### config.mk
export PLATFORM = ihp-sg13g2
export DESIGN_NAME = divider_seq_ctrl
export DESIGN_NICKNAME = d
export VERILOG_FILES = /design/src/rtl/divider_seq_ctrl_pkg.sv /design/src/rtl/adder_subtractor.sv /design/src/rtl/divider_seq_ctrl.sv
export SDC_FILE = /design/constraint.sdc
export NUM_CORES = 1
export LEC_CHECK = 0
export ABC_AREA = 1
export BUFFER_PORTS_ARGS = -buffer_cell sg13g2_buf_2
export CELL_PAD_IN_SITES_DETAIL_PLACEMENT = 1
export CELL_PAD_IN_SITES_GLOBAL_PLACEMENT = 1
export CORE_UTILIZATION = 44
export CTS_BUF_LIST = sg13g2_buf_16
export DETAILED_ROUTE_END_ITERATION = 8
export PLACE_DENSITY_LB_ADDON = 0.1
export REMOVE_ABC_BUFFERS = 1
export SYNTH_ARGS = -nofsm -noshare
export SYNTH_HDL_FRONTEND = slang
export SYNTH_SLANG_ARGS = --single-unit
### constraint.sdc
create_clock -name clk -period 1.3 [get_ports clk]
set_input_delay 0.26 -clock clk [delete_from_list [all_inputs] [get_ports clk]]
set_output_delay 0.26 -clock clk [all_outputs]
set_load 0.01 [all_outputs]
### src/rtl/divider_seq_ctrl_pkg.sv
// Shared types and constants for the sequential divider controller.
package divider_seq_ctrl_pkg;

    localparam int unsigned WIDTH = 4;
    localparam int unsigned CNT_W = 2;

    localparam logic [WIDTH-1:0] DBZ_QUOTIENT = 4'hF;

    typedef enum logic [1:0] {
        ST_IDLE = 2'd0,
        ST_RUN  = 2'd1,
        ST_DONE = 2'd2
    } state_t;

endpackage : divider_seq_ctrl_pkg

### src/rtl/adder_subtractor.sv
// 4-bit ripple adder/subtractor: mode=0 gives a+b, mode=1 gives a-b (cout=1 means no borrow).
module adder_subtractor (
    input  logic [3:0] a,
    input  logic [3:0] b,
    input  logic       mode,
    output logic [3:0] s,
    output logic       cout
);

    logic [3:0] b_x;
    logic [4:0] c;

    assign b_x  = b ^ {4{mode}};
    assign c[0] = mode;

    // Ripple full-adder chain
    for (genvar i = 0; i < 4; i++) begin : g_fa
        assign s[i]   = a[i] ^ b_x[i] ^ c[i];
        assign c[i+1] = (a[i] & b_x[i]) | (c[i] & (a[i] ^ b_x[i]));
    end

    assign cout = c[4];

endmodule : adder_subtractor

### src/rtl/divider_seq_ctrl.sv
// Restoring 4-bit unsigned divider, one quotient bit per clock using a shared subtractor.
module divider_seq_ctrl
    import divider_seq_ctrl_pkg::*;
(
    input  logic             clk,
    input  logic             rst_n,
    input  logic             start,
    input  logic [WIDTH-1:0] dividend,
    input  logic [WIDTH-1:0] divisor,
    output logic             busy,
    output logic             done,
    output logic [WIDTH-1:0] quotient,
    output logic [WIDTH-1:0] remainder,
    output logic             div_by_zero
);

    state_t             state_q;
    logic [WIDTH-1:0]   r_q;
    logic [WIDTH-1:0]   q_q;
    logic [WIDTH-1:0]   d_q;
    logic [CNT_W-1:0]   cnt_q;

    logic [WIDTH-1:0]   rs;
    logic               msb;
    logic [WIDTH-1:0]   diff;
    logic               no_borrow;
    logic               ge;
    logic [WIDTH-1:0]   r_d;
    logic [WIDTH-1:0]   q_d;

    // Shared subtractor permanently in subtract mode: diff = Rs - D
    adder_subtractor u_sub (
        .a    (rs),
        .b    (d_q),
        .mode (1'b1),
        .s    (diff),
        .cout (no_borrow)
    );

    // One restoring step; a shifted-out msb means the partial remainder is >= 16 > D
    always_comb begin
        rs  = {r_q[WIDTH-2:0], q_q[WIDTH-1]};
        msb = r_q[WIDTH-1];
        ge  = msb | no_borrow;
        r_d = ge ? diff : rs;
        q_d = {q_q[WIDTH-2:0], ge};
    end

    // Controller FSM with iteration registers and registered results
    always_ff @(posedge clk) begin
        if (!rst_n) begin
            state_q     <= ST_IDLE;
            r_q         <= '0;
            q_q         <= '0;
            d_q         <= '0;
            cnt_q       <= '0;
            busy        <= 1'b0;
            done        <= 1'b0;
            quotient    <= '0;
            remainder   <= '0;
            div_by_zero <= 1'b0;
        end else begin
            done <= 1'b0;
            case (state_q)
                ST_IDLE: begin
                    if (start) begin
                        busy <= 1'b1;
                        if (divisor == '0) begin
                            quotient    <= DBZ_QUOTIENT;
                            remainder   <= dividend;
                            div_by_zero <= 1'b1;
                            done        <= 1'b1;
                            state_q     <= ST_DONE;
                        end else begin
                            q_q     <= dividend;
                            d_q     <= divisor;
                            r_q     <= '0;
                            cnt_q   <= '0;
                            state_q <= ST_RUN;
                        end
                    end
                end
                ST_RUN: begin
                    r_q   <= r_d;
                    q_q   <= q_d;
                    cnt_q <= cnt_q + CNT_W'(1);
                    if (cnt_q == CNT_W'(WIDTH - 1)) begin
                        quotient    <= q_d;
                        remainder   <= r_d;
                        div_by_zero <= 1'b0;
                        done        <= 1'b1;
                        state_q     <= ST_DONE;
                    end
                end
                ST_DONE: begin
                    busy    <= 1'b0;
                    state_q <= ST_IDLE;
                end
                default: begin
                    busy    <= 1'b0;
                    state_q <= ST_IDLE;
                end
            endcase
        end
    end

endmodule : divider_seq_ctrl

### ihp-sg13g2_excerpts/config.mk
# From ihp-sg13g2/config.mk (excerpt)
# The design's config.mk overrides what is set with ?=.
export DONT_USE_CELLS += \
sg13g2_lgcp_1 \
sg13g2_sighold \
sg13g2_slgcp_1 \
sg13g2_dfrbp_2
export IO_PLACER_V ?= Metal2
export IO_PLACER_H ?= Metal3
export CORE_MARGIN ?= 17.5
export PLACE_DENSITY ?= 0.65
export MIN_ROUTING_LAYER    ?= Metal2
export MAX_ROUTING_LAYER    ?= Metal5
### ihp-sg13g2_excerpts/tech.lef
# From ihp-sg13g2/lef/sg13g2_tech.lef (excerpt)
LAYER Metal2
  TYPE ROUTING ;
  DIRECTION VERTICAL ;
  PITCH 0.48 ;
  WIDTH 0.20 ;
END Metal2
LAYER Metal3
  TYPE ROUTING ;
  DIRECTION HORIZONTAL ;
  PITCH 0.42 ;
  WIDTH 0.20 ;
END Metal3
LAYER Metal4
  TYPE ROUTING ;
  DIRECTION VERTICAL ;
  PITCH 0.48 ;
  WIDTH 0.20 ;
END Metal4
LAYER Metal5
  TYPE ROUTING ;
  DIRECTION HORIZONTAL ;
  PITCH 0.42 ;
  WIDTH 0.20 ;
END Metal5
# From ihp-sg13g2/lef/sg13g2_stdcell.lef (excerpt)
SITE CoreSite
  CLASS CORE ;
  SIZE 0.48 BY 3.78 ;
END CoreSite
### ihp-sg13g2_excerpts/setRC.tcl
# From ihp-sg13g2/setRC.tcl (excerpt)
# Resistance in kohm and capacitance in pF, per um of wire. Final timing uses extracted values instead.
set_layer_rc -layer Metal2 -resistance 2.53519E-03 -capacitance 1.69121E-04
set_layer_rc -layer Metal3 -resistance 1.54329E-03 -capacitance 1.82832E-04
set_layer_rc -layer Metal4 -resistance 6.31424E-04 -capacitance 1.66454E-04
set_layer_rc -layer Metal5 -resistance 6.84051E-04 -capacitance 8.57431E-05
set_wire_rc -signal -resistance 2.07259E-03 -capacitance 1.73072E-04
set_wire_rc -clock -resistance 2.48603E-03 -capacitance 1.44812E-04
### ihp-sg13g2_excerpts/cells.lib
/* Excerpt of the cell library that the flow read, with its values unchanged. Cells: for some kinds
   of gate, the type with the most instances after synthesis of run 1. Some cells of the worst setup
   path after layout of run 1 are included. Some of that path's arcs have their delay table, in
   full. Other cells, attributes and tables are omitted. */
/* ihp-sg13g2/lib/sg13g2_stdcell_typ_1p20V_25C.lib */
library (sg13g2_stdcell_typ_1p20V_25C) {
  delay_model : table_lookup;
  capacitive_load_unit (1,pf);
  leakage_power_unit : "1pW";
  time_unit : "1ns";
  voltage_unit : "1V";
  nom_temperature : 25;
  nom_voltage : 1.2;
  operating_conditions (sg13g2_stdcell_typ_1p20V_25C) {
    process : 1;
    temperature : 25;
    voltage : 1.2;
  }
  lu_table_template (TIMING_DELAY_7x7ds1) {
    variable_1 : input_net_transition;
    variable_2 : total_output_net_capacitance;
  }
  cell (sg13g2_a21oi_1) {
    area : 9.072;
    cell_leakage_power : 114.477;
    pin (Y) {
      direction : "output";
      function : "!((A1*A2)+B1)";
      max_capacitance : 0.3;
    }
    pin (A1) {
      direction : "input";
      capacitance : 0.00301392;
    }
    pin (A2) {
      direction : "input";
      capacitance : 0.00304949;
    }
    pin (B1) {
      direction : "input";
      capacitance : 0.00287829;
    }
  }
  cell (sg13g2_dfrbpq_1) {
    area : 48.9888;
    cell_leakage_power : 510.516;
    pin (Q) {
      direction : "output";
      function : "IQ";
      max_capacitance : 0.3;
      timing () {
        related_pin : "CLK";
        timing_sense : non_unate;
        timing_type : rising_edge;
        cell_rise (TIMING_DELAY_7x7ds1) {
          index_1 ("0.0186, 0.0966, 0.174, 0.3294, 0.6408, 1.263, 2.5074");
          index_2 ("0.001, 0.0234, 0.039, 0.0648, 0.108, 0.18, 0.3");
          values ( \
            "0.156312, 0.221556, 0.264872, 0.336742, 0.456284, 0.655461, 0.98727", \
            "0.193883, 0.259702, 0.303134, 0.374646, 0.494267, 0.693571, 1.02603", \
            "0.219552, 0.28525, 0.328671, 0.400172, 0.519756, 0.718981, 1.05283", \
            "0.258003, 0.323679, 0.367198, 0.438686, 0.558207, 0.75734, 1.0894", \
            "0.313349, 0.378983, 0.422406, 0.494019, 0.613563, 0.812697, 1.14462", \
            "0.389671, 0.455303, 0.498808, 0.570266, 0.689911, 0.889149, 1.22102", \
            "0.492522, 0.55849, 0.601935, 0.673454, 0.793027, 0.992345, 1.32417" \
          );
        }
      }
    }
    pin (CLK) {
      direction : "input";
      capacitance : 0.00276968;
    }
    pin (D) {
      direction : "input";
      capacitance : 0.00141962;
    }
    pin (RESET_B) {
      direction : "input";
      capacitance : 0.00508666;
    }
    ff (IQ,IQN) {
      clear : "RESET_B'";
      clocked_on : "CLK";
      next_state : "D";
    }
  }
  cell (sg13g2_nand2_2) {
    area : 10.8864;
    pin (Y) {
      direction : "output";
      function : "!(A*B)";
      max_capacitance : 0.6;
      timing () {
        related_pin : "A";
        timing_sense : negative_unate;
        timing_type : combinational;
        cell_fall (TIMING_DELAY_7x7ds1) {
          index_1 ("0.0186, 0.0966, 0.174, 0.3294, 0.6408, 1.263, 2.5074");
          index_2 ("0.001, 0.0468, 0.078, 0.1296, 0.216, 0.36, 0.6");
          values ( \
            "0.027759, 0.128487, 0.194985, 0.3049, 0.488909, 0.795165, 1.30555", \
            "0.0486642, 0.169885, 0.237191, 0.347275, 0.531201, 0.837848, 1.34838", \
            "0.0604594, 0.205843, 0.277278, 0.388975, 0.572965, 0.879277, 1.39052", \
            "0.0763355, 0.262417, 0.345925, 0.467489, 0.655471, 0.962134, 1.4726", \
            "0.099341, 0.346731, 0.452737, 0.598365, 0.809961, 1.12933, 1.64114", \
            "0.131764, 0.467953, 0.607116, 0.796369, 1.05556, 1.42464, 1.97195", \
            "0.178595, 0.631576, 0.82412, 1.07624, 1.41814, 1.88283, 2.53313" \
          );
        }
      }
    }
    pin (A) {
      direction : "input";
      capacitance : 0.00559162;
    }
    pin (B) {
      direction : "input";
      capacitance : 0.00571313;
    }
  }
  cell (sg13g2_nor2_1) {
    area : 7.2576;
    cell_leakage_power : 82.9235;
    pin (Y) {
      direction : "output";
      function : "!(A+B)";
      max_capacitance : 0.3;
    }
    pin (A) {
      direction : "input";
      capacitance : 0.00304068;
    }
    pin (B) {
      direction : "input";
      capacitance : 0.00291906;
    }
  }
  cell (sg13g2_xnor2_1) {
    area : 14.5152;
    pin (Y) {
      direction : "output";
      function : "!(A^B)";
      max_capacitance : 0.3;
      timing () {
        related_pin : "A";
        timing_sense : non_unate;
        timing_type : combinational;
        cell_rise (TIMING_DELAY_7x7ds1) {
          index_1 ("0.0186, 0.0966, 0.174, 0.3294, 0.6408, 1.263, 2.5074");
          index_2 ("0.001, 0.0234, 0.039, 0.0648, 0.108, 0.18, 0.3");
          values ( \
            "0.0543961, 0.186415, 0.276347, 0.425112, 0.673708, 1.0878, 1.77715", \
            "0.0819378, 0.218583, 0.308879, 0.457737, 0.706543, 1.12047, 1.81123", \
            "0.0990472, 0.246367, 0.337443, 0.486359, 0.735361, 1.15033, 1.8393", \
            "0.12188, 0.295512, 0.392438, 0.544284, 0.793939, 1.20834, 1.89846", \
            "0.150674, 0.374493, 0.486539, 0.652652, 0.911142, 1.32857, 2.01918", \
            "0.186094, 0.487448, 0.627663, 0.825129, 1.11529, 1.55645, 2.25615", \
            "0.232454, 0.638056, 0.827124, 1.08221, 1.43543, 1.94333, 2.70026" \
          );
        }
      }
    }
    pin (A) {
      direction : "input";
      capacitance : 0.00562179;
    }
    pin (B) {
      direction : "input";
      capacitance : 0.00508831;
    }
  }
}
## Yosys cells after proc, flatten, opt, wreduce, memory -nomap -nowiden

Index checks and enable logic that the tools add are counted.

- Register bits: 27
- Input bits: 11
- Output and inout port bits: 11
- Word-level logic and storage cells: 80

- Add/subtract/negate cells: 1
- Eq/ne operators: 6
- Mux-type cells: 32
- Bitwise operators: 23
- Reductions and logical operators: 8

Operators with widths:

| cell | number |
|---|---|
| $mux 4 | 11 |
| $pmux 4 s2 | 4 |
| $mux 2 | 5 |
| $ne 2x2->1 const B | 4 |
| $pmux 2 s2 | 2 |
| $and 1x1->1 | 7 |
| $mux 1 | 7 |
| $xor 1x1->1 | 7 |
| $pmux 1 s2 | 3 |
| $reduce_and 3->1 | 2 |
| $or 1x1->1 | 5 |
| $logic_not 4->1 | 1 |
| $not 4->4 | 1 |
| $reduce_and 2->1 | 2 |
| $reduce_and 4->1 | 1 |
| $not 1->1 | 3 |
| $add 2x1->2 const B | 1 |
| $eq 2x1->1 const B | 1 |
| $eq 2x2->1 const B | 1 |
| $logic_not 2->1 | 1 |
| $reduce_bool 2->1 | 1 |

## Logic depth before layout (Yosys ltp)

Gate-level depths: netlist of run 1.

- Depth in word-level cells: 13
- Mapped depth: 12
- Depth with buffers taken out: 12

## Hierarchy

Synthesis of run 1 repeated with hierarchy kept, for this count alone.

- Cells, all modules: 192
- Area, all modules: 2788.7 um2

Modules (own cells, without submodules):

| module | instances | cells an instance | area an instance (um2) | sequential area each (um2) |
|---|---|---|---|---|
| divider_seq_ctrl | 1 | 164 | 2509.3 | 1322.7 |
| adder_subtractor | 1 | 28 | 279.4 | 0.0 |

## Worst setup path before layout of run 1

No wires, ideal clock.

- Path kind: in2reg
- Start: input divisor[2]
- End: register q_q[0]
- Setup time: 0.138 ns
- Data arrival time: 0.860 ns
- Required time: 1.162 ns
- Path slack: 0.302 ns
- Stages on the path: 8
- Path buffers: 1
- Path through: nor2_1 nand2_1 nor2b_1 nor3_2 inv_1 buf_2 a21oi_1 a221oi_1

- Longest elaborated chain between the ends: 3

RTL lines:

| item | line | RTL |
|---|---|---|
| from (decl) | divider_seq_ctrl.sv:9 | `input logic [WIDTH-1:0] divisor,` |
| $logic_not 4->1 | divider_seq_ctrl.sv:68 | `if (divisor == '0) begin` |
| $ne 2x2->1 (no source line) | -- |  |
| $reduce_and 3->1 (no source line) | -- |  |
| to (signal assigned) | divider_seq_ctrl.sv:75 | `q_q <= dividend;` |
| to (signal assigned) | divider_seq_ctrl.sv:85 | `q_q <= q_d;` |
| to (decl) | divider_seq_ctrl.sv:19 | `logic [WIDTH-1:0] q_q;` |

Every way passes these cells.
A chain may end at the register's enable or synchronous reset.

## Worst setup path after layout of run 1

- Start: register r_q[1]
- End: register remainder[0]

- Longest elaborated chain between the ends: 9
- Elaborated cells between the ends (all ways): 10
- Classes of those cells: mux: 3; bitwise: 7

RTL lines:

| item | line | RTL |
|---|---|---|
| from (decl) | divider_seq_ctrl.sv:18 | `logic [WIDTH-1:0] r_q;` |
| from (signal assigned) | divider_seq_ctrl.sv:84 | `r_q <= r_d;` |
| $xor 1x1->1 | adder_subtractor.sv:19 | `assign c[i+1] = (a[i] & b_x[i]) \| (c[i] & (a[i] ^ b_x[i]));` |
| $and 1x1->1 | adder_subtractor.sv:19 |  |
| $or 1x1->1 * | adder_subtractor.sv:19 |  |
| $and 1x1->1 * | adder_subtractor.sv:19 |  |
| $or 1x1->1 * | adder_subtractor.sv:19 |  |
| $or 1x1->1 * | divider_seq_ctrl.sv:44 | `ge = msb \| no_borrow;` |
| $mux 4 * | divider_seq_ctrl.sv:45 | `r_d = ge ? diff : rs;` |
| $mux 4 * | divider_seq_ctrl.sv:87 | `if (cnt_q == CNT_W'(WIDTH - 1)) begin` |
| $pmux 4 s2 * | divider_seq_ctrl.sv:64 | `case (state_q)` |
| to (signal assigned) | divider_seq_ctrl.sv:70 | `remainder <= dividend;` |
| to (signal assigned) | divider_seq_ctrl.sv:89 | `remainder <= r_d;` |
| to (decl) | divider_seq_ctrl.sv:13 | `output logic [WIDTH-1:0] remainder,` |

Every way passes the cells marked *; elsewhere a longest branch is shown, timed or not. The select of a mux whose other input is x is not followed.

## Use of the excerpt's cells after synthesis of run 1

Instances and area:

| library cell | number | area (um2) |
|---|---|---|
| dfrbpq_1 | 27 | 1322.7 |
| nor2_1 | 21 | 152.4 |
| a21oi_1 | 20 | 181.4 |
| xnor2_1 | 5 | 72.6 |
| nand2_2 | 5 | 54.4 |
| other types (19) | 82 | 720.3 |
| all cells | 160 | 2503.8 |

## Cell delays on the worst setup path of the routed design of run 1

With extracted wires. A load is pins plus wire; the timer also models wire resistance, so a delay can differ from the table's value at that load.

- Path kind: reg2reg
- Clock arrival at the launching flip-flop: 0.1338 ns

Arc by arc:

| library cell | pins | edges | wire delay to the input (ns) | input transition (ns) | output load (pF) | arc delay (ns) |
|---|---|---|---|---|---|---|
| dfrbpq_1 | CLK->Q | rise->rise | 0.0000 | 0.0224 | 0.0242 | 0.2255 |
| xnor2_1 | A->Y | rise->rise | 0.0002 | 0.1042 | 0.0113 | 0.1469 |
| nand2_1 | B->Y | rise->fall | 0.0001 | 0.1229 | 0.0081 | 0.0997 |
| nand2_2 | A->Y | fall->rise | 0.0001 | 0.0689 | 0.0120 | 0.0520 |
| nand2_2 | A->Y | rise->fall | 0.0002 | 0.0436 | 0.0062 | 0.0467 |
| nand2_2 | A->Y | fall->rise | 0.0000 | 0.0429 | 0.0285 | 0.0701 |
| buf_1 | A->X | rise->rise | 0.0005 | 0.0754 | 0.0076 | 0.0933 |
| nand2_1 | A->Y | rise->fall | 0.0001 | 0.0412 | 0.0034 | 0.0476 |
| nand2_1 | A->Y | fall->rise | 0.0000 | 0.0353 | 0.0037 | 0.0356 |
| nand3_1 | A->Y | rise->fall | 0.0000 | 0.0290 | 0.0138 | 0.1263 |
| a21oi_1 | A1->Y | fall->rise | 0.0002 | 0.1385 | 0.0046 | 0.1037 |

- Data arrival time: 1.1828 ns
- Required time: 1.3048 ns
- Path slack: 0.1220 ns

==> qor.yml, run 1 <==
wl_final_um: 5087
total_power_uw: 2368
groute.layer.metal4.usage_pct: 0
antenna_found_initial: 0
num-nets-final: 236
mostFrequentLayoutCells: "27 x tiehi, 23 x dfrbpq_1, 21 x buf_2"
use_metal3_pct: 7.985
route.detailed.wl_per_inst_um: 22.71
worst_ep_arrival_time_ps: 1180
io_buffers: 21
yosys_warnings: 1
synth_flop_cell: "dfrbpq_1"
insertion_delay_ps: 130
core_rows: 19
critPathLaunchType: "register"
grt.total_usage_pct: 5.845
p_sw_uw: 459.1
finalMaxSlewViolations: 0
cp_cell_sequence: "xnor2_1 > nand2_1 > nand2_2 > nand2_2 > nand2_2 > buf_1 > nand2_1 > nand2_1 > nand3_1 > a21oi_1"
maxClockFrequency_mhz: 848.9
cp.required_ps: 1300
slowest_stage: "dfrbpq_1"
io_pins: 22
area_delta_synth_final_pct: 27.54
switching_share_pct: 19.39
tritoncts_clock_tree: "done"
drt_drc_violations_left: 0
antenna_cells: 0
die_w_um: 110.4
gp_congestion: 0.4554
cpPeakStageDelay_ps: 230
timing.max_slew.rel_slack_pct: 92.31
postSynthAreaPerCell_um2: 15.65
layout.cells.most_common: "tiehi"
tap_cells: 0
max-clock-path-buffers: 2
clockPowerShare_pct: 33.6
grt_pass1_vias: 1294
seq_power_share_pct: 53.4
drv_cap: 0
die_height_um: 110.4
initial_util_pct: 46.56
dr.first_iter.drc_count: 64
path_max_fanout: 4
grt_max_degree: 9
max_fanout_violation_count: 0
run_status: "completed"
internal_power_uw: 1909
power_per_cell_area_nw_per_um2: 741.5
grt_first_pass_wirelength_um: 7927
cts_buffers: 5
critPathKind: "register to register"
cts.sinks: 27
gr-usage-metal2_pct: 16.55
synth.yosys.seq_area_share_pct: 52.83
design.die.area_um2: 12200
worst_hold_path_type: "register to register"
share_of_post_route_cells_with_drive_strength_above_1_pct: 21.43
grt_remaining_overflow: 0
max-vdd-ir-drop_v: 0.003429
timing.final.hold_violations: 0
leakagePower_uw: 0.1309
ys_types: 24
synthCells: 160
non_filler_instance_count_after_layout: 224
final_core_util_pct: 59.38
routed_via_density: 5.384
ys_ff_latch: 27
drtAntennaViolNets: 0
gr-max-usage-layer: "Metal2"
clock_tree.root_cell: "buf_16"
detailroute.via_count: 1206
cts-htree-levels: 2
hold_path_depth: 2
place.detailed.instances: 211
final_min_period_over_clock_period_pct: 90.61
core-area_um2: 5378
fin_worst_skew_ps: 1.144
fin_worst_hold_slack_ps: 300.1
first_pass_iters: 4
clkTransAtPathRegs_ps: 20
worst_pin_slew_ps: 192.8
syn-cell-area_um2: 2504
post-route-min-period_ps: 1178
post-dp-hpwl_um: 3824
totalNegativeSetupSlack_ps: 0
timing.final.setup_violations: 0
ff2ff_path_depth: 10
worstSetupEndpointType: "register"
fillerInstances: 379
power.combinational.fraction_pct: 13.0
==> registers in the layout, summed over array words and instances, names as in the netlist <==
signal / count
d_q: 4
q_q: 4
quotient: 4
r_q: 4
remainder: 4
cnt_q: 2
state_q: 2
busy: 1
div_by_zero: 1
done: 1
==> timing repair <==
item	CTS	global route
hold buffers	0	0
setup endpoints to repair	0	9
setup buffers	0	7
resized for setup	0	7
==> worst paths after layout <==
check                                    end    from  slack [ps]
worst max-delay path            remainder[0]  r_q[1]         120
worst min-delay path                  d_q[0]  d_q[0]         300
worst max register to register  remainder[0]  r_q[1]         120
worst min register to register        d_q[0]  d_q[0]         300
==> metal layers <==
| layer | routed length, µm | vias up |
|---|---|---|
| Metal1 | - | 644 |
| Metal2 | 3095 | 550 |
| Metal3 | 1940 | 12 |
| Metal4 | 51 | 0 |
| Metal5 | 0 | - |
==> power groups by stage <==
stage                     sequential [µW]  clock, µW  combinational, µW
final                                1260        795                308
after floorplan                      1270          0                175
after global placement               1270          0                269
after global routing                 1270        848                351
after detailed placement             1270          0                280
after CTS                            1260        812                282
==> synthesized netlist by cell type (3+ instances only) <==
cell type   n  area (µm²)
a21oi_1    20       181.4
inv_4       4       43.55
nand2_2     5       54.43
nand3_1     3       27.22
o21ai_1    20       181.4
nor3_1      5       45.36
nor2_1     21       152.4
nor2_2      3       32.66
nand2_1    19       137.9
inv_1       9       48.99
nor2b_1     6       54.43
xnor2_1     5       72.58
buf_1       3       21.77
dfrbpq_1   27        1323
==> cell families (layout without fill, tap and decap cells) <==
| family | Yosys count | after routing | share of synthesized area (%) |
|---|---|---|---|
| buffers and inverters | 19 | 57 | 6.160 |
| xor gates and xnor gates | 6 | 6 | 3.478 |
| AOI/OAI and AO/OA | 43 | 43 | 16.09 |
| other | 1 | 27 | 0.2899 |
| and+or+nand+nor | 64 | 64 | 21.16 |
| DFF | 27 | 27 | 52.83 |
==> layout make-up <==
type | count | area [µm²] | area share, %
flip-flops and latches | 27 | 1330 | 41.65
multi-input cells | 113 | 1027 | 32.16
repair buffers | 37 | 306.6 | 9.602
clock buffers | 5 | 226.8 | 7.102
tie cells | 27 | 196.0 | 6.136
inverters | 14 | 101.6 | 3.182
clock inverters | 1 | 5.443 | 0.1705
==> through the flow <==
stage	area [µm²]	worst slack (ps)
floorplan	2638	303.3
global placement	2894	75.40
detailed placement	2894	13.30
CTS	3126	77.99
global route	3193	-47.89
finish	3193	122.0
==> critical path: cells and delay by family (launching register included) <==
kind	cells	cell delay (ps)
buffers and inverters	1	90
and+or+nand+nor	7	490
xor gates and xnor gates	1	150
DFF	1	230
AOI/OAI and AO/OA	1	100
(Power assumes the default switching activity.)
==> run 2, diff against run 1 <==
--- a/config.mk
+++ b/config.mk
@@ -12,7 +12,7 @@
 export CORE_UTILIZATION = 44
 export CTS_BUF_LIST = sg13g2_buf_16
 export DETAILED_ROUTE_END_ITERATION = 8
-export PLACE_DENSITY_LB_ADDON = 0.1
+export PLACE_DENSITY_LB_ADDON = 0.12
 export REMOVE_ABC_BUFFERS = 1
 export SYNTH_ARGS = -nofsm -noshare
 export SYNTH_HDL_FRONTEND = slang
==> qor.yml, run 2 (same netlist as run 1, synthesis figures left out) <==
run_status: "completed"
slowest_stage: "dfrbpq_1"
cts-htree-levels: 2  # unchanged
io_pins: 22  # unchanged
initial_util_pct: 46.56  # unchanged
cts.sinks: 27  # unchanged
drv_cap: 0  # unchanged
critPathKind: "register to register"
worstSetupEndpointType: "register"
timing.max_slew.rel_slack_pct: 89.50  # -2.8 points
route.detailed.wl_per_inst_um: 21.55  # -5.1%
timing.final.setup_violations: 0  # unchanged
worst_pin_slew_ps: 263.3  # +70.44 ps
cts_buffers: 5  # unchanged
share_of_post_route_cells_with_drive_strength_above_1_pct: 21.46  # +0.033 points
dr.first_iter.drc_count: 59  # -7.8%
first_pass_iters: 4  # unchanged
post-dp-hpwl_um: 3696  # -3.3%
timing.final.hold_violations: 0  # unchanged
antenna_cells: 0  # unchanged
drtAntennaViolNets: 0  # unchanged
num-nets-final: 231  # -2.1%
tap_cells: 0  # unchanged
final_cell_area_um2: 3152  # -1.3%
groute.layer.metal4.usage_pct: 0  # unchanged
critPathLaunchType: "register"
place.detailed.instances: 210  # -0.47%
antenna_found_initial: 0  # unchanged
max_fanout_violation_count: 0  # unchanged
gp_congestion: 0.4531  # -0.51%
worst_ep_arrival_time_ps: 1180  # about the same
fin_worst_skew_ps: 1.490  # +0.3461 ps
totalNegativeSetupSlack_ps: 0  # unchanged
area_delta_synth_final_pct: 25.87
io_buffers: 21  # unchanged
critPathBufInv: 3  # +2
path_delay_family: "simple AND/OR/NAND/NOR gates"
drt_drc_violations_left: 0  # unchanged
path_max_fanout: 7  # +3
post-route-min-period_ps: 1165  # -13.42 ps
layout.cells.most_common: "tiehi"
fillerInstances: 379  # unchanged
insertion_delay_ps: 130  # about the same
cts.hold.buffers_added: 0  # unchanged
critPathMostFrequentCell: "nor2_1"
non_filler_instance_count_after_layout: 219  # -2.2%
detailroute.via_count: 1151  # -4.6%
clock_tree.root_cell: "buf_16"
die_w_um: 110.4  # unchanged
grt.total_usage_pct: 5.701  # -0.14 points
max-vdd-ir-drop_v: 0.006135  # +79%
routed_via_density: 5.256  # -2.4%
cpPeakStageDelay_ps: 230  # about the same
final_min_period_over_clock_period_pct: 89.58  # -1.0 points
grt_max_degree: 9  # unchanged
placedInstanceArea_um2: 2889  # -0.19%
core_rows: 19  # unchanged
max-clock-path-buffers: 2  # unchanged
tritoncts_clock_tree: "done"
clkTransAtPathRegs_ps: 20  # about the same
total_power_uw: 2346  # -0.94%
power_per_cell_area_nw_per_um2: 744.3  # +0.37%
maxClockFrequency_mhz: 858.7  # +1.2%
mostFrequentLayoutCells: "27 x tiehi, 23 x dfrbpq_1, 22 x buf_2"
gr-usage-metal2_pct: 15.64  # -0.91 points
worst_hold_path_type: "register to register"
gr-max-usage-layer: "Metal2"
core-area_um2: 5378  # unchanged
leakagePower_uw: 0.1318  # +0.73%
die_height_um: 110.4  # unchanged
grt_first_pass_wirelength_um: 7732  # -2.5%
grt_remaining_overflow: 0  # unchanged
use_metal3_pct: 8.161  # +0.18 points
wl_final_um: 4719  # -7.2%
design.die.area_um2: 12200  # unchanged
grt_pass1_vias: 1270  # -1.9%
finalMaxSlewViolations: 0  # unchanged
cp.required_ps: 1310  # about the same
cp_cell_sequence: "nor2_1 > nand2b_1 > inv_1 > nor3_2 > inv_2 > buf_2 > nand2_1 > nor2b_1 > nor2_1"
==> run 2: timing repair <==
item | 4_1_cts | 5_1_grt
setup endpoints to repair | 0 | 6
resized for setup | 0 | 5
setup buffers | 0 | 3
==> run 2: area by class of cell <==
class                   count  area, µm²  area share, %
flip-flops and latches     27       1330          42.20
repair buffers             32      272.2          8.636
clock buffers               5      226.8          7.196
inverters                  14      101.6          3.224
tie cells                  27      196.0          6.218
clock inverters             1      5.443         0.1727
multi-input cells         113       1020          32.35
==> run 2: worst register-to-register path, stage by stage, from the launching register on <==
cell and delay, ps:
dfrbpq_1 230, nor2_1 80, nand2b_1 60, inv_1 70
nor3_2 180, inv_2 110, buf_2 120, nand2_1 40
nor2b_1 110, nor2_1 50
==> run 2: per-layer routing <==
layer | routed length [µm] | vias to the layer above
Metal5 | 0 | -
Metal4 | 83 | 0
Metal3 | 1850 | 9
Metal2 | 2785 | 505
Metal1 | - | 637
==> run 2: path summary, 6_finish.rpt <==
check | cells past startpoint | to | slack [ps] | from
worst min-delay path | 2 | busy | 300 | busy
worst max register to register | 9 | r_q[2] | 140 | state_q[1]
worst max-delay path | 9 | r_q[2] | 140 | state_q[1]
worst min register to register | 2 | busy | 300 | busy
==> run 2: power breakdown <==
part           total (µW)  internal (µW)  switching [µW]
logic                 287            110             177
registers            1260           1230            35.2
clock network         795            562             232
total                2350           1900             445
==> run 2: metrics by stage <==
step	util (%)	worst slack, ps	hold slack [ps]
after floorplan	-	303.3	275.3
after global placement	53.71	95.91	276.5
after detailed placement	53.71	40.22	292.8
after CTS	58.03	45.96	298.9
after global routing	58.60	-0.2822	329.6
final	58.60	135.4	298.9
==> run 3, diff against run 2 <==
--- a/config.mk
+++ b/config.mk
@@ -5,11 +5,10 @@
 export SDC_FILE = /design/constraint.sdc
 export NUM_CORES = 1
 export LEC_CHECK = 0
-export ABC_AREA = 1
 export BUFFER_PORTS_ARGS = -buffer_cell sg13g2_buf_2
 export CELL_PAD_IN_SITES_DETAIL_PLACEMENT = 1
 export CELL_PAD_IN_SITES_GLOBAL_PLACEMENT = 1
-export CORE_UTILIZATION = 44
+export CORE_UTILIZATION = 45
 export CTS_BUF_LIST = sg13g2_buf_16
 export DETAILED_ROUTE_END_ITERATION = 8
 export PLACE_DENSITY_LB_ADDON = 0.12
==> qor.yml, run 3 <==
worstSetupEndpointType: "register"
yosys_warnings: 1  # unchanged
initial_util_pct: 48.17  # +1.6 points
core-area_um2: 5447  # +1.3%
drt_drc_violations_left: 0  # unchanged
leakagePower_uw: 0.1254  # -4.9%
netlist_top_cells_area: "dfrbpq_1 50%, a21oi_1 9.0%, nor2_1 5.5%"
share_of_post_route_cells_with_drive_strength_above_1_pct: 16.45  # -5.0 points
timing.final.hold_violations: 0  # unchanged
ys_ff_latch: 27  # unchanged
post-route-min-period_ps: 1156  # -8.533 ps
insertion_delay_ps: 130  # about the same
mostFrequentLayoutCells: "27 x dfrbpq_1, 27 x tiehi, 26 x a21oi_1"
final_cell_area_um2: 3329  # +5.6%
postSynthAreaPerCell_um2: 15.52  # -0.80%
clkTransAtPathRegs_ps: 20  # about the same
use_metal3_pct: 9.468  # +1.3 points
design.die.area_um2: 12400  # +1.7%
grt_pass1_vias: 1450  # +14%
synthCells: 169  # +5.6%
timing.final.setup_violations: 0  # unchanged
tap_cells: 0  # unchanged
die_height_um: 111.4  # +0.83%
routed_via_density: 5.913  # +13%
cp_cell_sequence: "buf_2 > nor4_2 > nor2b_1 > o21ai_1 > buf_2 > nor2_1 > a21oi_1 > nor2_1"
io_pins: 22  # unchanged
totalNegativeSetupSlack_ps: 0  # unchanged
ys_types: 28  # +17%
final_min_period_over_clock_period_pct: 88.93  # -0.66 points
synth_comb_area_leader: "simple AND/OR/NAND/NOR gates"
ff2ff_path_depth: 7  # -2
gr-usage-metal2_pct: 18.51  # +2.9 points
fillerInstances: 377  # -0.53%
grt_remaining_overflow: 0  # unchanged
max-vdd-ir-drop_v: 0.002971  # -52%
max-clock-path-buffers: 2  # unchanged
clock_tree.root_cell: "buf_16"
gp_congestion: 0.5048  # +11%
dr.first_iter.drc_count: 107  # +81%
detailroute.via_count: 1366  # +19%
timing.max_slew.rel_slack_pct: 87.43  # -2.1 points
route.detailed.wl_per_inst_um: 24.54  # +14%
drv_cap: 0  # unchanged
cp.required_ps: 1310  # about the same
critPathKind: "primary input to register"
yosys.area_share.xor_xnor_pct: 1.107  # -2.4 points
grt_max_degree: 9  # unchanged
slowest_stage: "nor4_2"
synth_flop_cell: "dfrbpq_1"
core_rows: 19  # unchanged
cts.hold.buffers_added: 0  # unchanged
syn-cell-area_um2: 2624  # +4.8%
simple_gate_fraction_of_synth_area_pct: 26.28  # +5.1 points
grt_first_pass_wirelength_um: 9252  # +20%
tritoncts_clock_tree: "done"
power_per_cell_area_nw_per_um2: 651.6  # -12%
ff_latch_area_um2: 1323  # -0.55%
antenna_cells: 0  # unchanged
io_buffers: 21  # unchanged
worst_ep_arrival_time_ps: 1160  # -20 ps
path_max_fanout: 4  # -3
synth.cells.most_frequent: "27 x dfrbpq_1, 26 x a21oi_1, 20 x nor2_1"
cts.sinks: 27  # unchanged
num-nets-final: 243  # +5.2%
finalMaxSlewViolations: 0  # unchanged
first_pass_iters: 4  # unchanged
wl_final_um: 5669  # +20%
run_status: "completed"
die_w_um: 111.4  # +0.83%
gr-max-usage-layer: "Metal2"
grt_setup_unrepaired: "false"
worst_hold_path_type: "register to register"
drtAntennaViolNets: 0  # unchanged
hold_path_depth: 2  # unchanged
final_core_util_pct: 61.13  # +2.5 points
antenna_found_initial: 0  # unchanged
synth_compound_area_share_pct: 17.35  # +1.3 points
yosysMostFrequentCell: "dfrbpq_1"
max_fanout_violation_count: 0  # unchanged
placedInstanceArea_um2: 3061  # +6.0%
proportion_of_synthesized_area_in_mux_cells_pct: 2.075  # +2.1 points
synth.yosys.seq_area_share_pct: 50.42  # -2.4 points
combined_area_of_the_multi_input_logic_cells_um2: 1248  # +22%
cts-htree-levels: 2  # unchanged
groute.layer.metal4.usage_pct: 0  # unchanged
cts_buffers: 5  # unchanged
fin_worst_skew_ps: 1.101  # -0.3895 ps
maxClockFrequency_mhz: 865.0  # +0.74%
critPathLaunchType: "primary input"
grt.total_usage_pct: 6.704  # +1.0 points
worst_pin_slew_ps: 315.2  # +51.87 ps
cpPeakStageDelay_ps: 200  # -30 ps
synth_largest_area_cell: "dfrbpq_1"
synth_top_area_share_pct: 50.42  # -2.4 points
post-dp-hpwl_um: 4490  # +21%
area_delta_synth_final_pct: 26.90
[run 3: changes by cell type after synthesis, sizes merged, moves of 3 or more]
cell,before,now
nor3,6,10
and2,0,4
nand2,24,14
xnor2,5,1
nor2,24,21
inv,14,5
nand3b,0,3
mux2,0,3
a21oi,21,28
o21ai,20,13
nand2b,1,10
[run 3: per-stage QoR]
step                hold slack [ps]  setup WS [ps]  power, µW  std cells
finish                        292.2          144.0       2169        231
global route                  313.3          27.97       2241        231
CTS                           298.1          62.68       2173        229
detailed placement            292.4         0.1849       1375        223
global placement              282.0          86.34       1366        223
floorplan                     275.9          103.5       1306        190
[run 3: path summary, 6_finish.rpt]
kind | start | endpoint | slack [ps]
worst max-delay path | divisor[0] | q_q[3] | 140
worst min-delay path | quotient[3] | quotient[3] | 290
worst max register to register | state_q[1] | q_q[3] | 140
worst min register to register | quotient[3] | quotient[3] | 290
[run 3: critical path, delay by kind of cell]
| family | cells | cell delay [ps] |
|---|---|---|
| AO/OA/AOI/OAI | 2 | 300 |
| AND/OR/NAND/NOR | 4 | 380 |
| buffers and inverters | 2 | 220 |
[run 3: report_power, final]
group / internal (µW) / total [µW] / switching, µW
combinational: 74.9 / 183 / 108
clock: 562 / 792 / 230
sequential: 1170 / 1190 / 22.8
[run 3: what timing repair did]
item	in CTS	in global routing
resized for setup	0	6
setup buffers	0	2
endpoints found under the setup margin	0	4
[run 3: area by class of cell]
class | instances | area share (%)
Multi-Input combinational cell | 131 | 37.49
Inverter | 5 | 0.8174
Clock buffer | 5 | 6.812
Timing Repair Buffer | 35 | 9.101
Sequential cell | 27 | 39.73
Clock inverter | 1 | 0.1635
Tie cell | 27 | 5.886
[run 3: per-layer routing]
layer / wire length [µm] / up-vias
Metal1: - / 708
Metal2: 3249 / 624
Metal3: 2198 / 34
Metal4: 221 / 0
Metal5: 0 / -
[run 3: logic make-up after synthesis]
kind of cell | after synthesis
simple gates | 79
compound gates | 47
flops | 27
buf+inv | 10
mux | 3
xor+xnor | 2
other cells | 1
